<file path="config.mk">
export PLATFORM = asap7
export DESIGN_NAME = pipeline_hazard_ctrl_flat
export DESIGN_NICKNAME = d
export VERILOG_FILES = /design/src/rtl/pipeline_hazard_ctrl_pkg.sv /design/src/rtl/pipeline_hazard_ctrl_if.sv /design/src/rtl/pipeline_hazard_ctrl_lsb_encode8.sv /design/src/rtl/pipeline_hazard_ctrl.sv /design/src/flat_wrapper.sv
export SDC_FILE = /design/constraint.sdc
export NUM_CORES = 1
export LEC_CHECK = 0
export ABC_AREA = 1
export BUFFER_PORTS_ARGS = -buffer_cell BUFx2_ASAP7_75t_R
export CAP_MARGIN = 20
export CELL_PAD_IN_SITES_DETAIL_PLACEMENT = 0
export CELL_PAD_IN_SITES_GLOBAL_PLACEMENT = 1
export CORE_UTILIZATION = 42
export CORNER = WC
export DETAILED_ROUTE_END_ITERATION = 10
export HOLD_SLACK_MARGIN = 8.0
export PLACE_DENSITY_LB_ADDON = 0.1
export SYNTH_ARGS = -nofsm -noshare
export SYNTH_HDL_FRONTEND = slang
export SYNTH_SLANG_ARGS = --single-unit
</file>
<file path="constraint.sdc">
# times in ps, capacitances in fF
create_clock -name clk -period 1130 [get_ports clk]
set_input_delay 226 -clock clk [delete_from_list [all_inputs] [get_ports clk]]
set_output_delay 226 -clock clk [all_outputs]
set_load 10 [all_outputs]
</file>
<file path="src/rtl/pipeline_hazard_ctrl_pkg.sv">
// Shared pipeline definitions for the hazard controller: LM/SM opcodes,
// FSM state encoding, field widths and an opcode decode helper.
package pipeline_hazard_ctrl_pkg;

  localparam int unsigned IR_W   = 16;
  localparam int unsigned OP_W   = 4;
  localparam int unsigned REG_W  = 3;
  localparam int unsigned MASK_W = 8;
  localparam int unsigned OFF_W  = 3;

  localparam logic [OP_W-1:0] OP_LM = 4'b0110;
  localparam logic [OP_W-1:0] OP_SM = 4'b0111;

  typedef enum logic {
    ST_IDLE  = 1'b0,
    ST_MULTI = 1'b1
  } state_e;

  // True for the two multiple-transfer opcodes.
  function automatic logic is_multi_op(input logic [OP_W-1:0] op);
    return (op == OP_LM) || (op == OP_SM);
  endfunction

endpackage

</file>
<file path="src/rtl/pipeline_hazard_ctrl_if.sv">
// Bundle between the pipeline datapath and the hazard controller.
//   master : pipeline side, drives decode/execute status, receives controls
//   slave  : hazard controller side
interface pipeline_hazard_ctrl_if;
  import pipeline_hazard_ctrl_pkg::*;

  // decode / execute status
  logic [IR_W-1:0]  id_ir;
  logic             id_valid;
  logic [REG_W-1:0] id_rA1;
  logic [REG_W-1:0] id_rA2;
  logic             id_use1;
  logic             id_use2;
  logic             ex_mem_read;
  logic [REG_W-1:0] ex_dest;
  logic             br_taken;

  // pipeline controls and micro-op sequence
  logic             stall_pc;
  logic             stall_if_id;
  logic             flush_if_id;
  logic             flush_id_rr;
  logic             bubble_rr_ex;
  logic             ms_active;
  logic [REG_W-1:0] ms_reg;
  logic [OFF_W-1:0] ms_offset;
  logic             ms_first;
  logic             ms_last;

  modport master (
    output id_ir, id_valid, id_rA1, id_rA2, id_use1, id_use2,
           ex_mem_read, ex_dest, br_taken,
    input  stall_pc, stall_if_id, flush_if_id, flush_id_rr, bubble_rr_ex,
           ms_active, ms_reg, ms_offset, ms_first, ms_last
  );

  modport slave (
    input  id_ir, id_valid, id_rA1, id_rA2, id_use1, id_use2,
           ex_mem_read, ex_dest, br_taken,
    output stall_pc, stall_if_id, flush_if_id, flush_id_rr, bubble_rr_ex,
           ms_active, ms_reg, ms_offset, ms_first, ms_last
  );

endinterface

</file>
<file path="src/rtl/pipeline_hazard_ctrl_lsb_encode8.sv">
// Lowest-set-bit priority encoder.
//   in_vec    : 8-bit vector
//   idx_c     : index of the lowest set bit (0 when in_vec is zero)
//   one_hot_c : in_vec has exactly one bit set
module lsb_encode8
  import pipeline_hazard_ctrl_pkg::*;
(
  input  logic [MASK_W-1:0] in_vec,
  output logic [REG_W-1:0]  idx_c,
  output logic              one_hot_c
);

  // Scan high to low so the lowest set bit wins.
  always_comb begin
    idx_c = '0;
    for (int i = MASK_W - 1; i >= 0; i--) begin
      if (in_vec[i]) idx_c = REG_W'(i);
    end
  end

  // Clearing the lowest set bit leaves zero only for a single-bit vector.
  assign one_hot_c = (in_vec != '0) && ((in_vec & (in_vec - MASK_W'(1))) == '0);

endmodule

</file>
<file path="src/rtl/pipeline_hazard_ctrl.sv">
// Pipeline hazard controller: load-use stall, taken-branch flush and
// LM/SM micro-op sequencing (one register transfer per cycle).
//   clk   : rising-edge clock
//   reset : synchronous, active-low
//   hz    : slave side of pipeline_hazard_ctrl_if; all controls are
//           combinational from current state and decode/execute status
module pipeline_hazard_ctrl
  import pipeline_hazard_ctrl_pkg::*;
(
  input  logic                  clk,
  input  logic                  reset,
  pipeline_hazard_ctrl_if.slave hz
);

  state_e            state_q, state_d;
  logic [MASK_W-1:0] mask_q,  mask_d;
  logic [OFF_W-1:0]  offset_q, offset_d;

  logic [REG_W-1:0]  lsb_idx;
  logic              lsb_one_hot;
  logic              load_use;
  logic              ms_entry;

  logic              stall_pc, stall_if_id, flush_if_id, flush_id_rr;
  logic              bubble_rr_ex, ms_active, ms_first, ms_last;
  logic [REG_W-1:0]  ms_reg;
  logic [OFF_W-1:0]  ms_offset;

  lsb_encode8 u_lsb (
    .in_vec    (mask_q),
    .idx_c     (lsb_idx),
    .one_hot_c (lsb_one_hot)
  );

  // Decode-stage source matches an in-flight load's destination.
  assign load_use = hz.id_valid && hz.ex_mem_read &&
                    ((hz.id_use1 && (hz.id_rA1 == hz.ex_dest)) ||
                     (hz.id_use2 && (hz.id_rA2 == hz.ex_dest)));

  // LM/SM with an empty list never enters the sequencer.
  assign ms_entry = hz.id_valid && is_multi_op(hz.id_ir[15:12]) &&
                    (hz.id_ir[7:0] != '0);

  // State, mask and offset registers.
  always_ff @(posedge clk) begin
    if (!reset) begin
      state_q  <= ST_IDLE;
      mask_q   <= '0;
      offset_q <= '0;
    end else begin
      state_q  <= state_d;
      mask_q   <= mask_d;
      offset_q <= offset_d;
    end
  end

  // Next state and controls; a taken branch outranks everything.
  always_comb begin
    state_d      = state_q;
    mask_d       = mask_q;
    offset_d     = offset_q;
    stall_pc     = 1'b0;
    stall_if_id  = 1'b0;
    flush_if_id  = 1'b0;
    flush_id_rr  = 1'b0;
    bubble_rr_ex = 1'b0;
    ms_active    = 1'b0;
    ms_reg       = '0;
    ms_offset    = '0;
    ms_first     = 1'b0;
    ms_last      = 1'b0;

    case (state_q)
      ST_IDLE: begin
        if (hz.br_taken) begin
          flush_if_id = 1'b1;
          flush_id_rr = 1'b1;
        end else if (load_use) begin
          stall_pc     = 1'b1;
          stall_if_id  = 1'b1;
          bubble_rr_ex = 1'b1;
        end else if (ms_entry) begin
          stall_pc     = 1'b1;
          stall_if_id  = 1'b1;
          bubble_rr_ex = 1'b1;
          mask_d       = hz.id_ir[7:0];
          offset_d     = '0;
          state_d      = ST_MULTI;
        end
      end

      ST_MULTI: begin
        if (hz.br_taken) begin
          // An older branch kills the whole sequence.
          flush_if_id = 1'b1;
          flush_id_rr = 1'b1;
          state_d     = ST_IDLE;
          mask_d      = '0;
          offset_d    = '0;
        end else begin
          ms_active   = 1'b1;
          ms_reg      = lsb_idx;
          ms_offset   = offset_q;
          ms_first    = (offset_q == '0);
          ms_last     = lsb_one_hot;
          // Release decode on the last issue so the next instruction moves up.
          stall_pc    = !lsb_one_hot;
          stall_if_id = !lsb_one_hot;
          if (lsb_one_hot) begin
            state_d  = ST_IDLE;
            mask_d   = '0;
            offset_d = '0;
          end else begin
            mask_d   = mask_q & ~(MASK_W'(1) << lsb_idx);
            offset_d = offset_q + OFF_W'(1);
          end
        end
      end

      default: begin
        state_d  = ST_IDLE;
        mask_d   = '0;
        offset_d = '0;
      end
    endcase
  end

  assign hz.stall_pc     = stall_pc;
  assign hz.stall_if_id  = stall_if_id;
  assign hz.flush_if_id  = flush_if_id;
  assign hz.flush_id_rr  = flush_id_rr;
  assign hz.bubble_rr_ex = bubble_rr_ex;
  assign hz.ms_active    = ms_active;
  assign hz.ms_reg       = ms_reg;
  assign hz.ms_offset    = ms_offset;
  assign hz.ms_first     = ms_first;
  assign hz.ms_last      = ms_last;

endmodule

</file>
<file path="src/flat_wrapper.sv">
// flat-port wrapper written by rule: the top's interface ports become plain ports
module pipeline_hazard_ctrl_flat import pipeline_hazard_ctrl_pkg::*;
  (clk, reset, hz_id_ir, hz_id_valid, hz_id_rA1, hz_id_rA2, hz_id_use1, hz_id_use2, hz_ex_mem_read, hz_ex_dest, hz_br_taken, hz_stall_pc, hz_stall_if_id, hz_flush_if_id, hz_flush_id_rr, hz_bubble_rr_ex, hz_ms_active, hz_ms_reg, hz_ms_offset, hz_ms_first, hz_ms_last);
  pipeline_hazard_ctrl_if hz_i ();
  input  logic clk;
  input  logic reset;
  input wire logic [$bits(hz_i.id_ir)-1:0] hz_id_ir;
  input wire logic [$bits(hz_i.id_valid)-1:0] hz_id_valid;
  input wire logic [$bits(hz_i.id_rA1)-1:0] hz_id_rA1;
  input wire logic [$bits(hz_i.id_rA2)-1:0] hz_id_rA2;
  input wire logic [$bits(hz_i.id_use1)-1:0] hz_id_use1;
  input wire logic [$bits(hz_i.id_use2)-1:0] hz_id_use2;
  input wire logic [$bits(hz_i.ex_mem_read)-1:0] hz_ex_mem_read;
  input wire logic [$bits(hz_i.ex_dest)-1:0] hz_ex_dest;
  input wire logic [$bits(hz_i.br_taken)-1:0] hz_br_taken;
  output wire logic [$bits(hz_i.stall_pc)-1:0] hz_stall_pc;
  output wire logic [$bits(hz_i.stall_if_id)-1:0] hz_stall_if_id;
  output wire logic [$bits(hz_i.flush_if_id)-1:0] hz_flush_if_id;
  output wire logic [$bits(hz_i.flush_id_rr)-1:0] hz_flush_id_rr;
  output wire logic [$bits(hz_i.bubble_rr_ex)-1:0] hz_bubble_rr_ex;
  output wire logic [$bits(hz_i.ms_active)-1:0] hz_ms_active;
  output wire logic [$bits(hz_i.ms_reg)-1:0] hz_ms_reg;
  output wire logic [$bits(hz_i.ms_offset)-1:0] hz_ms_offset;
  output wire logic [$bits(hz_i.ms_first)-1:0] hz_ms_first;
  output wire logic [$bits(hz_i.ms_last)-1:0] hz_ms_last;
  assign hz_i.id_ir = hz_id_ir;
  assign hz_i.id_valid = hz_id_valid;
  assign hz_i.id_rA1 = hz_id_rA1;
  assign hz_i.id_rA2 = hz_id_rA2;
  assign hz_i.id_use1 = hz_id_use1;
  assign hz_i.id_use2 = hz_id_use2;
  assign hz_i.ex_mem_read = hz_ex_mem_read;
  assign hz_i.ex_dest = hz_ex_dest;
  assign hz_i.br_taken = hz_br_taken;
  assign hz_stall_pc = hz_i.stall_pc;
  assign hz_stall_if_id = hz_i.stall_if_id;
  assign hz_flush_if_id = hz_i.flush_if_id;
  assign hz_flush_id_rr = hz_i.flush_id_rr;
  assign hz_bubble_rr_ex = hz_i.bubble_rr_ex;
  assign hz_ms_active = hz_i.ms_active;
  assign hz_ms_reg = hz_i.ms_reg;
  assign hz_ms_offset = hz_i.ms_offset;
  assign hz_ms_first = hz_i.ms_first;
  assign hz_ms_last = hz_i.ms_last;
  pipeline_hazard_ctrl u_core (.clk(clk), .reset(reset), .hz(hz_i));
endmodule
</file>
-- After elaboration in Yosys (flattened, before gate mapping)
Index checks and enable logic that the tools add are counted.
- bits in latches: 0
- memories kept: 0
- bits of input ports: 32
- ROM bits: 0
- register bits after elaboration: 12
- bits in writable memories: 0
- order comparisons: 0
- muxes and demuxes: 42
- shift-type cells: 1
- $mul: 0
- reduce and logical (&&, ||, !) cells: 15
- add/subtract/negate cells: 2
- bitwise operators: 4
- eq/ne operators: 7
- div/mod/pow operators: 0
- operators by type and width (kind ; count):
    2-to-1 mux 3 bit ; 17
    2-to-1 mux 8 bit ; 5
    AND 8 bit ; 2
    2-to-1 mux 1 bit ; 16
    one-hot mux 8 bit (2 select lines) ; 1
    nonzero test 8 bit ; 2
    equality test 4 x 3 -> 1 bit, second input constant ; 2
    logical NOT 8 bit ; 1
    inverter 8 bit ; 1
    left shift 1 x 3 -> 8 bit, first input constant ; 1
    subtractor 8 x 1 -> 8 bit, second input constant ; 1
    logical AND 1 bit ; 7
    equality test 3 bit ; 2
    one-hot mux 3 bit (2 select lines) ; 1
    != test 2 bit, second input constant ; 2
    one-hot mux 1 bit (2 select lines) ; 2
    adder 3 x 1 -> 3 bit, second input constant ; 1
    logical NOT 3 bit ; 1
    AND reduction 3 bit ; 1
    logical OR 1 bit ; 2
    != test 2 x 1 -> 1 bit, second input constant ; 1
    logical NOT 1 bit ; 1
    inverter 1 bit ; 1

-- Logic depth before layout (Yosys ltp)
Gate-level depths: netlist (run 1).
- word-level depth: 14
- depth in mapped cells: 10
- mapped depth without buffers: 9

-- Modules after synthesis
From an unflattened synthesis (run 1), not the netlist that was laid out.
- cells, all modules: 190
- area total of the unflattened synthesis: 20.354 um^2
- by module, submodules not included (module ; sequential area each (um^2) ; area each (um^2) ; times used ; cells each):
    pipeline_hazard_ctrl ; 3.499 ; 17.263 ; 1 ; 158
    lsb_encode8 ; 0.000 ; 3.091 ; 1 ; 32

-- Least setup slack after synthesis (run 1)
OpenSTA, ideal clock, no wires.
- path type: input to output
- start: in hz_id_rA1[2]
- end: out hz_stall_pc
- slack: 280.2 ps
- data arrival time: 623.8 ps
- path buffers: 1
- required time: 904.0 ps
- cell stages on the path: 8
- cells stage by stage: XOR2x2 NOR2x1 NAND2x1 NAND2x1 AOI21x1 NOR2x1 AO21x1 BUFx2
- word-level cells in the longest chain between the ends: 7
- RTL lines (item ; RTL line ; text):
    start: declaration ; flat_wrapper.sv:9 ; input wire logic [$bits(hz_i.id_rA1)-1:0] hz_id_rA1;
    equality test 3 bit ; pipeline_hazard_ctrl.sv:37 ; ((hz.id_use1 && (hz.id_rA1 == hz.ex_dest)) ||
    logical AND 1 bit ; pipeline_hazard_ctrl.sv:37 ;
    logical OR 1 bit ; pipeline_hazard_ctrl.sv:37 ;
    logical AND 1 bit ; pipeline_hazard_ctrl.sv:36 ; assign load_use = hz.id_valid && hz.ex_mem_read &&
    2-to-1 mux 1 bit (2 in series) ; n/a ;
    one-hot mux 1 bit (2 select lines) ; n/a ;
    end: declaration ; flat_wrapper.sv:16 ; output wire logic [$bits(hz_i.stall_pc)-1:0] hz_stall_pc;
No other way between the ends.

-- Worst setup path after layout (run 1)
- start: in hz_ex_dest[2]
- end: out hz_stall_if_id
- word-level cells in the longest chain between the ends: 7
- RTL lines (item ; RTL line ; text):
    start: declaration ; flat_wrapper.sv:14 ; input wire logic [$bits(hz_i.ex_dest)-1:0] hz_ex_dest;
    equality test 3 bit, on equally long branches ; pipeline_hazard_ctrl.sv:37, pipeline_hazard_ctrl.sv:38 ;
    logical AND 1 bit, on equally long branches ; pipeline_hazard_ctrl.sv:37, pipeline_hazard_ctrl.sv:38 ;
    logical OR 1 bit * ; pipeline_hazard_ctrl.sv:37 ;
    logical AND 1 bit * ; pipeline_hazard_ctrl.sv:36 ;
    2-to-1 mux 1 bit * ; pipeline_hazard_ctrl.sv:78 ; end else if (load_use) begin
    2-to-1 mux 1 bit * ; pipeline_hazard_ctrl.sv:75 ; if (hz.br_taken) begin
    one-hot mux 1 bit (2 select lines) * ; pipeline_hazard_ctrl.sv:73 ; case (state_q)
    end: declaration ; flat_wrapper.sv:17 ; output wire logic [$bits(hz_i.stall_if_id)-1:0] hz_stall_if_id;
Mark *: on every way between the ends. The rest lies on a longest branch, timed or not.

==> metrics, run 1 <==
P_int=0.0000178 W; crit path max fanout=4; XOR/XNOR share of the synthesized area=11.1%; run status=complete, no violations; CTS root buf=BUFx2; Worst Setup SP=hz_ex_dest[2]; Max VDD drop=0.227 mV; Antenna Violating Nets Remaining=0; Starting Density=42.7%; PD cells=1180 mW/mm^2; f_max=1340 MHz; Mapped Nets=205; Post-Syn Instances=173; HP Class=register to register; global-route wire length before repair=639 um; DR WL/cell=1.45 um; Worst-path clk slew=40 ps; clk sink count=12; Final setup viols=0; synth unique cells=26; slowest stage cell on the critical path=BUFx2; Remaining DRCs=0; unrepaired setup endpoints after global routing=false; post-synthesis sequential area ratio=17.9%; crit path kind=primary input to output pin; vias=1453; Hold Fails Final Rpt=0; crit-path cells=BUFx2, XOR2x2, NOR2x1, NAND2x1, NAND2x1, AOI21x1, NOR2x1, AO21x1, BUFx2; Detail Placement HPWL=320 um; diode count=0; Die Y=8.83 um; Non-Filler Instances=258; Rows=25; Fin Clk Skew=4.38 ps; Post-Syn Area=19.6 um^2; Die X-Extent=8.83 um; measured slew at the worst slew-check pin=223 ps; H-Tree Depth=1; GRT Overall Usage=6.48%; drt pass-1 iters=3; Avg Inst Size Synth=0.113 um^2; gp weighted congestion=0.522; layout cell share with drive strength beyond 1=37.0%; largest net degree at the start of global routing=17; cts repair resizes=0; Leak=283 nW; Max-slew headroom=30.3%; family with the most delay on the worst path=buffers and inverters; simple-gate area share of the yosys netlist=39.7%; fin util=51.3%; Final period util=66.2%; max incr delay on CP=58 ps; post-synthesis register bit count=12; worst hold slack=113 ps; Post-CTS Setup Inserts=0; P&R area growth vs syn=20.2%; core box area=45.9 um^2; Final Slew Violations=0; adder-cell share of the synthesized area=0%; top cell type's share of synthesized area=17.9%; Clock Latency Late Sink=62 ps; Critical Path RT=904 ps; I/O pin cnt=46; post-synth top area cell=DFFHQNx1; setup ws final=382 ps; grt total ovfl=0; Worst setup SP type=primary input; Seq pwr share=37.9%; vias in the first global route=1563; nets=241; Starting DRT DRC Count=20; WP data arrival=522 ps; TNS Setup=0 ps; die footprint=78.0 um^2; switching pwr=0.00000979 W; hold path startpoint=u_core.offset_q[0]$_SDFFE_PN0P_; Fillers=269; CP Capture Type=output pin; TritonCTS buffer count=3; most frequent cell after synthesis=NOR2x1; Total Wirelength=375 um; clock power share=25.2%; Cells after DPL=254; top post-synthesis cells by count=NOR2x1 (28), NAND2x1 (21), INVx1 (19); CTS tree=done; Logic pwr share=36.9%; R2R Path Start=u_core.state_q$_SDFF_PN0_; Top FF cell, synth=DFFHQNx1; Via density=5.63; synth warn=1; pre-CTS setup slack=380 ps; CP Buf/Inv Count=2; Compound-Gate Fraction of Synth Area=22.8%; Port-buffer cells=40; post-synthesis async set-or-reset flop share=0%; Clock Path Buffers=2; Max Cap Viol=0; main combinational cell family by area after synthesis=simple AND/OR/NAND/NOR gates; ranking of synthesized cells by area=DFFHQNx1 (18%), NOR2x1 (13%), NAND2x1 (9.4%); fin crit period=748 ps; Sw Ratio=35.1%; hold-fix buffers at CTS=0
## cells by family after synthesis
group | count (synthesis)
DFF | 12
and+or+nand+nor | 79
AOI/OAI and AO/OA | 39
xor gates and xnor gates | 13
buffers and inverters | 30
## worst paths after layout
check | to | slack (ps) | depth (start not counted)
setup reg to reg | u_core.mask_q[5]$_SDFFE_PN0P_ | 702 | 4
setup / recovery | hz_stall_if_id | 382 | 9
hold / removal | u_core.offset_q[0]$_SDFFE_PN0P_ | 113 | 2
hold reg to reg | u_core.offset_q[0]$_SDFFE_PN0P_ | 113 | 2
## per-stage QoR
| step | cell area [um^2] | total power, W |
|---|---|---|
| final | 23.6 | 0.0000279 |
| after detailed placement | 23.2 | 0.0000214 |
| after global routing | 23.6 | 0.0000289 |
| after global placement | 23.2 | 0.0000213 |
| after CTS | 23.6 | 0.0000282 |
| after floorplan | 19.6 | 0.0000189 |
## flip-flops by register name, summed over array words and instances (netlist names)
signal,count
u_core.mask_q,8
u_core.offset_q,3
u_core.state_q,1
## metal layers
metal | wire length [um] | up-vias | track usage (%)
M1 | - | 603 | -
M2 | 135 | 748 | 12.3
M3 | 178 | 68 | 13.0
M4 | 25 | 34 | 2.29
M5 | 35 | 0 | 4.02
M6 | 0 | 0 | 0
M7 | 0 | - | 0
## tightest hold or removal path: stages, from the launching register on
cell,delay (ps)
DFFHQNx1,96
OAI21x1,30
NOR2x2,13
## cell usage in the layout, fill, tap and decap left out, drive strengths merged
cell	instances
BUF	44
NOR2	32
NAND2	24
INV	21
AOI21	15
AND2	15
OAI21	14
DFFHQN	12
XOR2	7
XNOR2	6
AO21	5
NAND3	3
AND3	2
AO22	2
OR4	2
OA211	1
AO32	1
OAI22	1
AND4	1
## power by group through the flow
stage | Sequential, W | Combinational (W) | Clock, W
2_1_floorplan | 0.0000109 | 0.00000801 | 0
6_report | 0.0000106 | 0.0000103 | 0.00000703
3_3_place_gp | 0.0000110 | 0.0000103 | 0
3_5_place_dp | 0.0000110 | 0.0000104 | 0
5_1_grt | 0.0000106 | 0.0000108 | 0.00000750
4_1_cts | 0.0000106 | 0.0000104 | 0.00000718
## final cells by class
class / count / area, um^2 / area share, %
Timing Repair Buffer: 40 / 2.92 / 12.4
Inverter: 21 / 0.948 / 4.02
Sequential cell: 12 / 3.50 / 14.9
Tap cell: 50 / 1.46 / 6.19
Clock buffer: 4 / 0.335 / 1.42
Multi-Input combinational cell: 131 / 14.4 / 61.1
No activity file was read; power rests on OpenSTA's default activity.
==> run 2: changes to the inputs <==
--- a/config.mk
+++ b/config.mk
@@ -10,7 +10,7 @@
 export CAP_MARGIN = 20
 export CELL_PAD_IN_SITES_DETAIL_PLACEMENT = 0
 export CELL_PAD_IN_SITES_GLOBAL_PLACEMENT = 1
-export CORE_UTILIZATION = 42
+export CORE_UTILIZATION = 36
 export CORNER = WC
 export DETAILED_ROUTE_END_ITERATION = 10
 export HOLD_SLACK_MARGIN = 8.0
==> constraint.sdc (replaced) <==
# times in ps, capacitances in fF
create_clock -name clk -period 650 [get_ports clk]
set_input_delay 130 -clock clk [delete_from_list [all_inputs] [get_ports clk]]
set_output_delay 130 -clock clk [all_outputs]
set_load 10 [all_outputs]
==> metrics, run 2 (same netlist as run 1, synthesis figures left out) <==
Antenna Violating Nets Remaining=0; commonest non-fill, non-tap cell in the layout=BUFx2; placed cell area=23.5 um^2; diode count=0; top flop regs=u_core.mask_q x8, u_core.offset_q x3, u_core.state_q x1; Final setup viols=0; Max Cap Viol=0; Detail Placement HPWL=328 um; Cells after DPL=260; Clock Path Buffers=2; measured slew at the worst slew-check pin=230 ps; CTS root buf=BUFx2; crit-path cells=NAND2x2, NOR2x1, AOI21x1, NOR2x1, NAND3x2, AO21x2, BUFx2; cts repair resizes=0; HP Class=primary input to register; PD cells=2030 mW/mm^2; P&R area growth vs syn=21.6%; Max-slew headroom=28.0%; global-route wire length before repair=620 um; Die X-Extent=9.38 um; Clock Latency Late Sink=62 ps; CP Capture Type=output pin; TNS Setup=0 ps; crit path max fanout=6; vias=1429; commonest non-fill, non-tap cells in the layout=BUFx2 (45), NOR2x1 (28), NAND2x1 (21), INVx1 (19), AOI21x1 (15); max incr delay on CP=121 ps; max reg flops=8; H-Tree Depth=1; switching pwr=0.0000171 W; Rows=27; largest net degree at the start of global routing=16; die footprint=87.9 um^2; CTS tree=done; Seq pwr share=37.8%; nets=243; unrepaired setup endpoints after global routing=false; drt pass-1 iters=2; Max VDD drop=0.422 mV; Worst path most repeated cell=NOR2x1; clk sink count=12; run status=complete, no violations; core box area=53.5 um^2; Critical Path RT=520 ps; Via density=5.41; Die Y=9.38 um; Fillers=322; hold-fix buffers at CTS=0; TritonCTS buffer count=3; slowest stage cell on the critical path=DFFHQNx1; grt total ovfl=0; Port-buffer cells=40; Logic pwr share=36.9%; WP data arrival=498 ps; Largest Register=u_core.mask_q; Total Wirelength=379 um; Final Slew Violations=0; Hold Fails Final Rpt=0; Starting DRT DRC Count=5; Fin Clk Skew=4.93 ps; vias in the first global route=1475; Post-CTS Setup Inserts=0; layout cell share with drive strength beyond 1=38.1%; Leak=288 nW; GRT Overall Usage=5.53%; Starting Density=36.6%; Worst-path clk slew=40 ps; f_max=1590 MHz; DR WL/cell=1.44 um; design area=23.8 um^2; fin crit period=628 ps; P_int=0.0000310 W; Non-Filler Instances=264; clock power share=25.3%; Sw Ratio=35.3%; Sequential Area=3.50 um^2; Final period util=96.6%; gp weighted congestion=0.493; Worst setup SP type=register; I/O pin cnt=46; area occupied by multi-input gates=14.4 um^2; Remaining DRCs=0; crit path kind=register to output pin
-- run 2: changes by cell type in the layout (fill, tap and decap cells not counted) --
cell,previous run,this run
BUFx2,43,45
AO21x2,0,1
AO21x1,5,4
-- run 2: path summary, 6_finish.rpt --
path	slack, ps	startpoint	depth (start not counted)	endpoint
worst min-delay path	109	reset	3	u_core.mask_q[7]$_SDFFE_PN0P_
worst max register to register	232	u_core.state_q$_SDFF_PN0_	5	u_core.mask_q[5]$_SDFFE_PN0P_
worst max-delay path	22	u_core.mask_q[3]$_SDFFE_PN0P_	7	hz_stall_pc
worst min register to register	113	u_core.offset_q[0]$_SDFFE_PN0P_	2	u_core.offset_q[0]$_SDFFE_PN0P_
-- run 2: power groups by stage --
stage	clock network, W	registers [W]	logic [W]
after floorplan	0	0.0000189	0.0000138
after global placement	0	0.0000190	0.0000179
after detailed placement	0	0.0000190	0.0000180
after CTS	0.0000123	0.0000183	0.0000181
after global routing	0.0000130	0.0000183	0.0000188
final	0.0000122	0.0000183	0.0000178
-- run 2: routing by layer --
| layer | routed length [um] | share of wire, % | track usage, % | vias to the layer above |
|---|---|---|---|---|
| M3 | 165 | 44 | 10.3 | 67 |
| M5 | 18 | 4.7 | 1.96 | 0 |
| M2 | 160 | 42 | 12.2 | 734 |
| M7 | 0 | 0 | 0 | - |
| M4 | 34 | 9.0 | 2.53 | 21 |
| M1 | - | - | - | 607 |
| M6 | 0 | 0 | 0 | 0 |
-- run 2: final cells by class --
class                   instances  share of cell area [%]
repair buffers                 42                    12.8
clock buffers                   4                    1.41
multi-input cells             131                    60.5
flip-flops and latches         12                    14.7
inverters                      21                    3.98
well taps                      54                    6.61
-- run 2: stage by stage --
stage / setup WS, ps / hold WS, ps / utilization (%) / total power (W)
detailed placement: 90.3 / 114 / 43.9 / 0.0000370
CTS: 19.3 / 109 / 44.5 / 0.0000487
floorplan: 31.3 / 106 / - / 0.0000327
finish: 21.8 / 109 / 44.5 / 0.0000484
global route: 2.44 / 110 / 44.5 / 0.0000501
global placement: 93.4 / 112 / 43.9 / 0.0000369
-- run 2: worst max-delay path: cells and delay by family (launching register included) --
kind / cells / cell delay, ps
buffers and inverters: 1 / 59
AND/OR/NAND/NOR: 4 / 174
AO/OA/AOI/OAI: 2 / 78
flip-flops: 1 / 121
==> run 3: changes to the inputs <==
--- a/config.mk
+++ b/config.mk
@@ -12,6 +12,7 @@
 export CELL_PAD_IN_SITES_GLOBAL_PLACEMENT = 1
 export CORE_UTILIZATION = 36
 export CORNER = WC
+export CTS_CLUSTER_SIZE = 25
 export DETAILED_ROUTE_END_ITERATION = 10
 export HOLD_SLACK_MARGIN = 8.0
 export PLACE_DENSITY_LB_ADDON = 0.1
==> constraint.sdc (replaced) <==
# times in ps, capacitances in fF
create_clock -name clk -period 570 [get_ports clk]
set_input_delay 114 -clock clk [delete_from_list [all_inputs] [get_ports clk]]
set_output_delay 114 -clock clk [all_outputs]
set_load 10 [all_outputs]
==> metrics, run 3 (same netlist as run 1, synthesis figures left out) <==
run status=complete, no violations; Clock Path Buffers=2; TNS Setup=0 ps; Port-buffer cells=40; hold-fix buffers at CTS=0; top flop regs=u_core.mask_q x8, u_core.offset_q x3, u_core.state_q x1; Starting Density=36.6%; nets=252; Seq pwr share=39.3%; P_int=0.0000335 W; HP Class=primary input to register; I/O pin cnt=46; Clock Latency Late Sink=61 ps; fin crit period=551 ps; crit path kind=register to output pin; core box area=53.5 um^2; H-Tree Depth=1; Final setup viols=0; Non-Filler Instances=272; Starting DRT DRC Count=34; Worst setup SP type=register; family with the most delay on the worst path=simple AND/OR/NAND/NOR gates; Leak=303 nW; max incr delay on CP=104 ps; Max VDD drop=0.483 mV; commonest non-fill, non-tap cell in the layout=BUFx2; WP data arrival=437 ps; Final Slew Violations=0; gp weighted congestion=0.485; CP Capture Type=output pin; GRT Overall Usage=5.89%; Rows=27; Detail Placement HPWL=332 um; CTS tree=done; Max-slew headroom=48.7%; layout cell share with drive strength beyond 1=41.3%; clk sink count=12; vias=1429; worst hold slack=96.0 ps; Largest Register=u_core.mask_q; CTS root buf=BUFx2; P&R area growth vs syn=25.2%; Logic pwr share=40.4%; Worst-path clk slew=37 ps; Fillers=310; Max Cap Viol=0; Cells after DPL=264; commonest non-fill, non-tap cells in the layout=BUFx2 (51), NOR2x1 (26), NAND2x1 (21), INVx1 (19), AOI21x1 (15); TritonCTS buffer count=3; Final period util=96.6%; DR WL/cell=1.43 um; measured slew at the worst slew-check pin=164 ps; Fin Clk Skew=5.32 ps; crit path max fanout=3; grt total ovfl=0; Total Wirelength=389 um; drt pass-1 iters=2; vias in the first global route=1511; PD cells=2150 mW/mm^2; switching pwr=0.0000190 W; Via density=5.25; Die X-Extent=9.38 um; global-route wire length before repair=651 um; unrepaired setup endpoints after global routing=true; max reg flops=8; Critical Path RT=456 ps; Antenna Violating Nets Remaining=0; crit-path cells=BUFx3, NAND2x1, NOR2x1, AOI21x1, NOR2x1, NAND3x2, AO21x2, BUFx3; Hold Fails Final Rpt=0; Die Y=9.38 um; Remaining DRCs=0; Sw Ratio=35.9%; CP Buf/Inv Count=2; slowest stage cell on the critical path=DFFHQNx1; clock power share=20.2%; die footprint=87.9 um^2; diode count=0; largest net degree at the start of global routing=16; f_max=1820 MHz
==> run 3: area by class of cell <==
cell class / count / area, um^2 / share of cell area (%)
flip-flops and latches: 12 / 3.50 / 14.3
multi-input cells: 131 / 14.5 / 59.2
well taps: 54 / 1.57 / 6.42
repair buffers: 51 / 3.76 / 15.3
inverters: 21 / 0.948 / 3.86
clock buffers: 3 / 0.219 / 0.891
==> run 3: worst min-delay path: stages <==
cell and delay [ps]:
BUFx2 38, OAI21x1 16, NOR2x1 13
==> run 3: metal layers <==
layer	wire length (um)	GRT usage, %	vias to the layer above
M6	0	0	0
M3	166	10.7	59
M5	22	2.31	0
M7	0	0	-
M1	-	-	626
M4	32	2.58	21
M2	167	13.2	723
==> run 3: power by group through the flow <==
stage	Combinational [W]	Sequential (W)	Clock [W]
after floorplan	0.0000158	0.0000216	0
after global placement	0.0000209	0.0000216	0
after detailed placement	0.0000210	0.0000217	0
after CTS	0.0000214	0.0000208	0.0000110
after global routing	0.0000225	0.0000208	0.0000116
final	0.0000214	0.0000208	0.0000107
==> run 3: worst paths after layout <==
path | start | endpoint | slack, ps | cells after the start
max | u_core.mask_q[3]$_SDFFE_PN0P_ | hz_stall_pc | 19 | 8
min | reset | u_core.mask_q[7]$_SDFFE_PN0P_ | 96 | 3
min reg2reg | u_core.offset_q[0]$_SDFFE_PN0P_ | u_core.offset_q[0]$_SDFFE_PN0P_ | 113 | 2
max reg2reg | u_core.mask_q[3]$_SDFFE_PN0P_ | u_core.offset_q[0]$_SDFFE_PN0P_ | 167 | 9
==> run 3: stage by stage <==
stage / worst slack [ps] / cell area (um^2) / utilization (%) / power, W
after floorplan: 18.7 / 19.7 / - / 0.0000373
after global placement: 41.5 / 23.9 / 44.6 / 0.0000425
after detailed placement: 38.6 / 23.9 / 44.6 / 0.0000427
after CTS: 0.960 / 24.5 / 45.7 / 0.0000531
after global routing: -3.06 / 24.5 / 45.8 / 0.0000549
final: 19.2 / 24.5 / 45.8 / 0.0000528
==> run 3: timing repair <==
action                                  in CTS  in global routing
endpoints found under the setup margin       2                  2
setup buffers                                5                  0
resized for setup                            0                  3
hold endpoints to repair                     0                  0
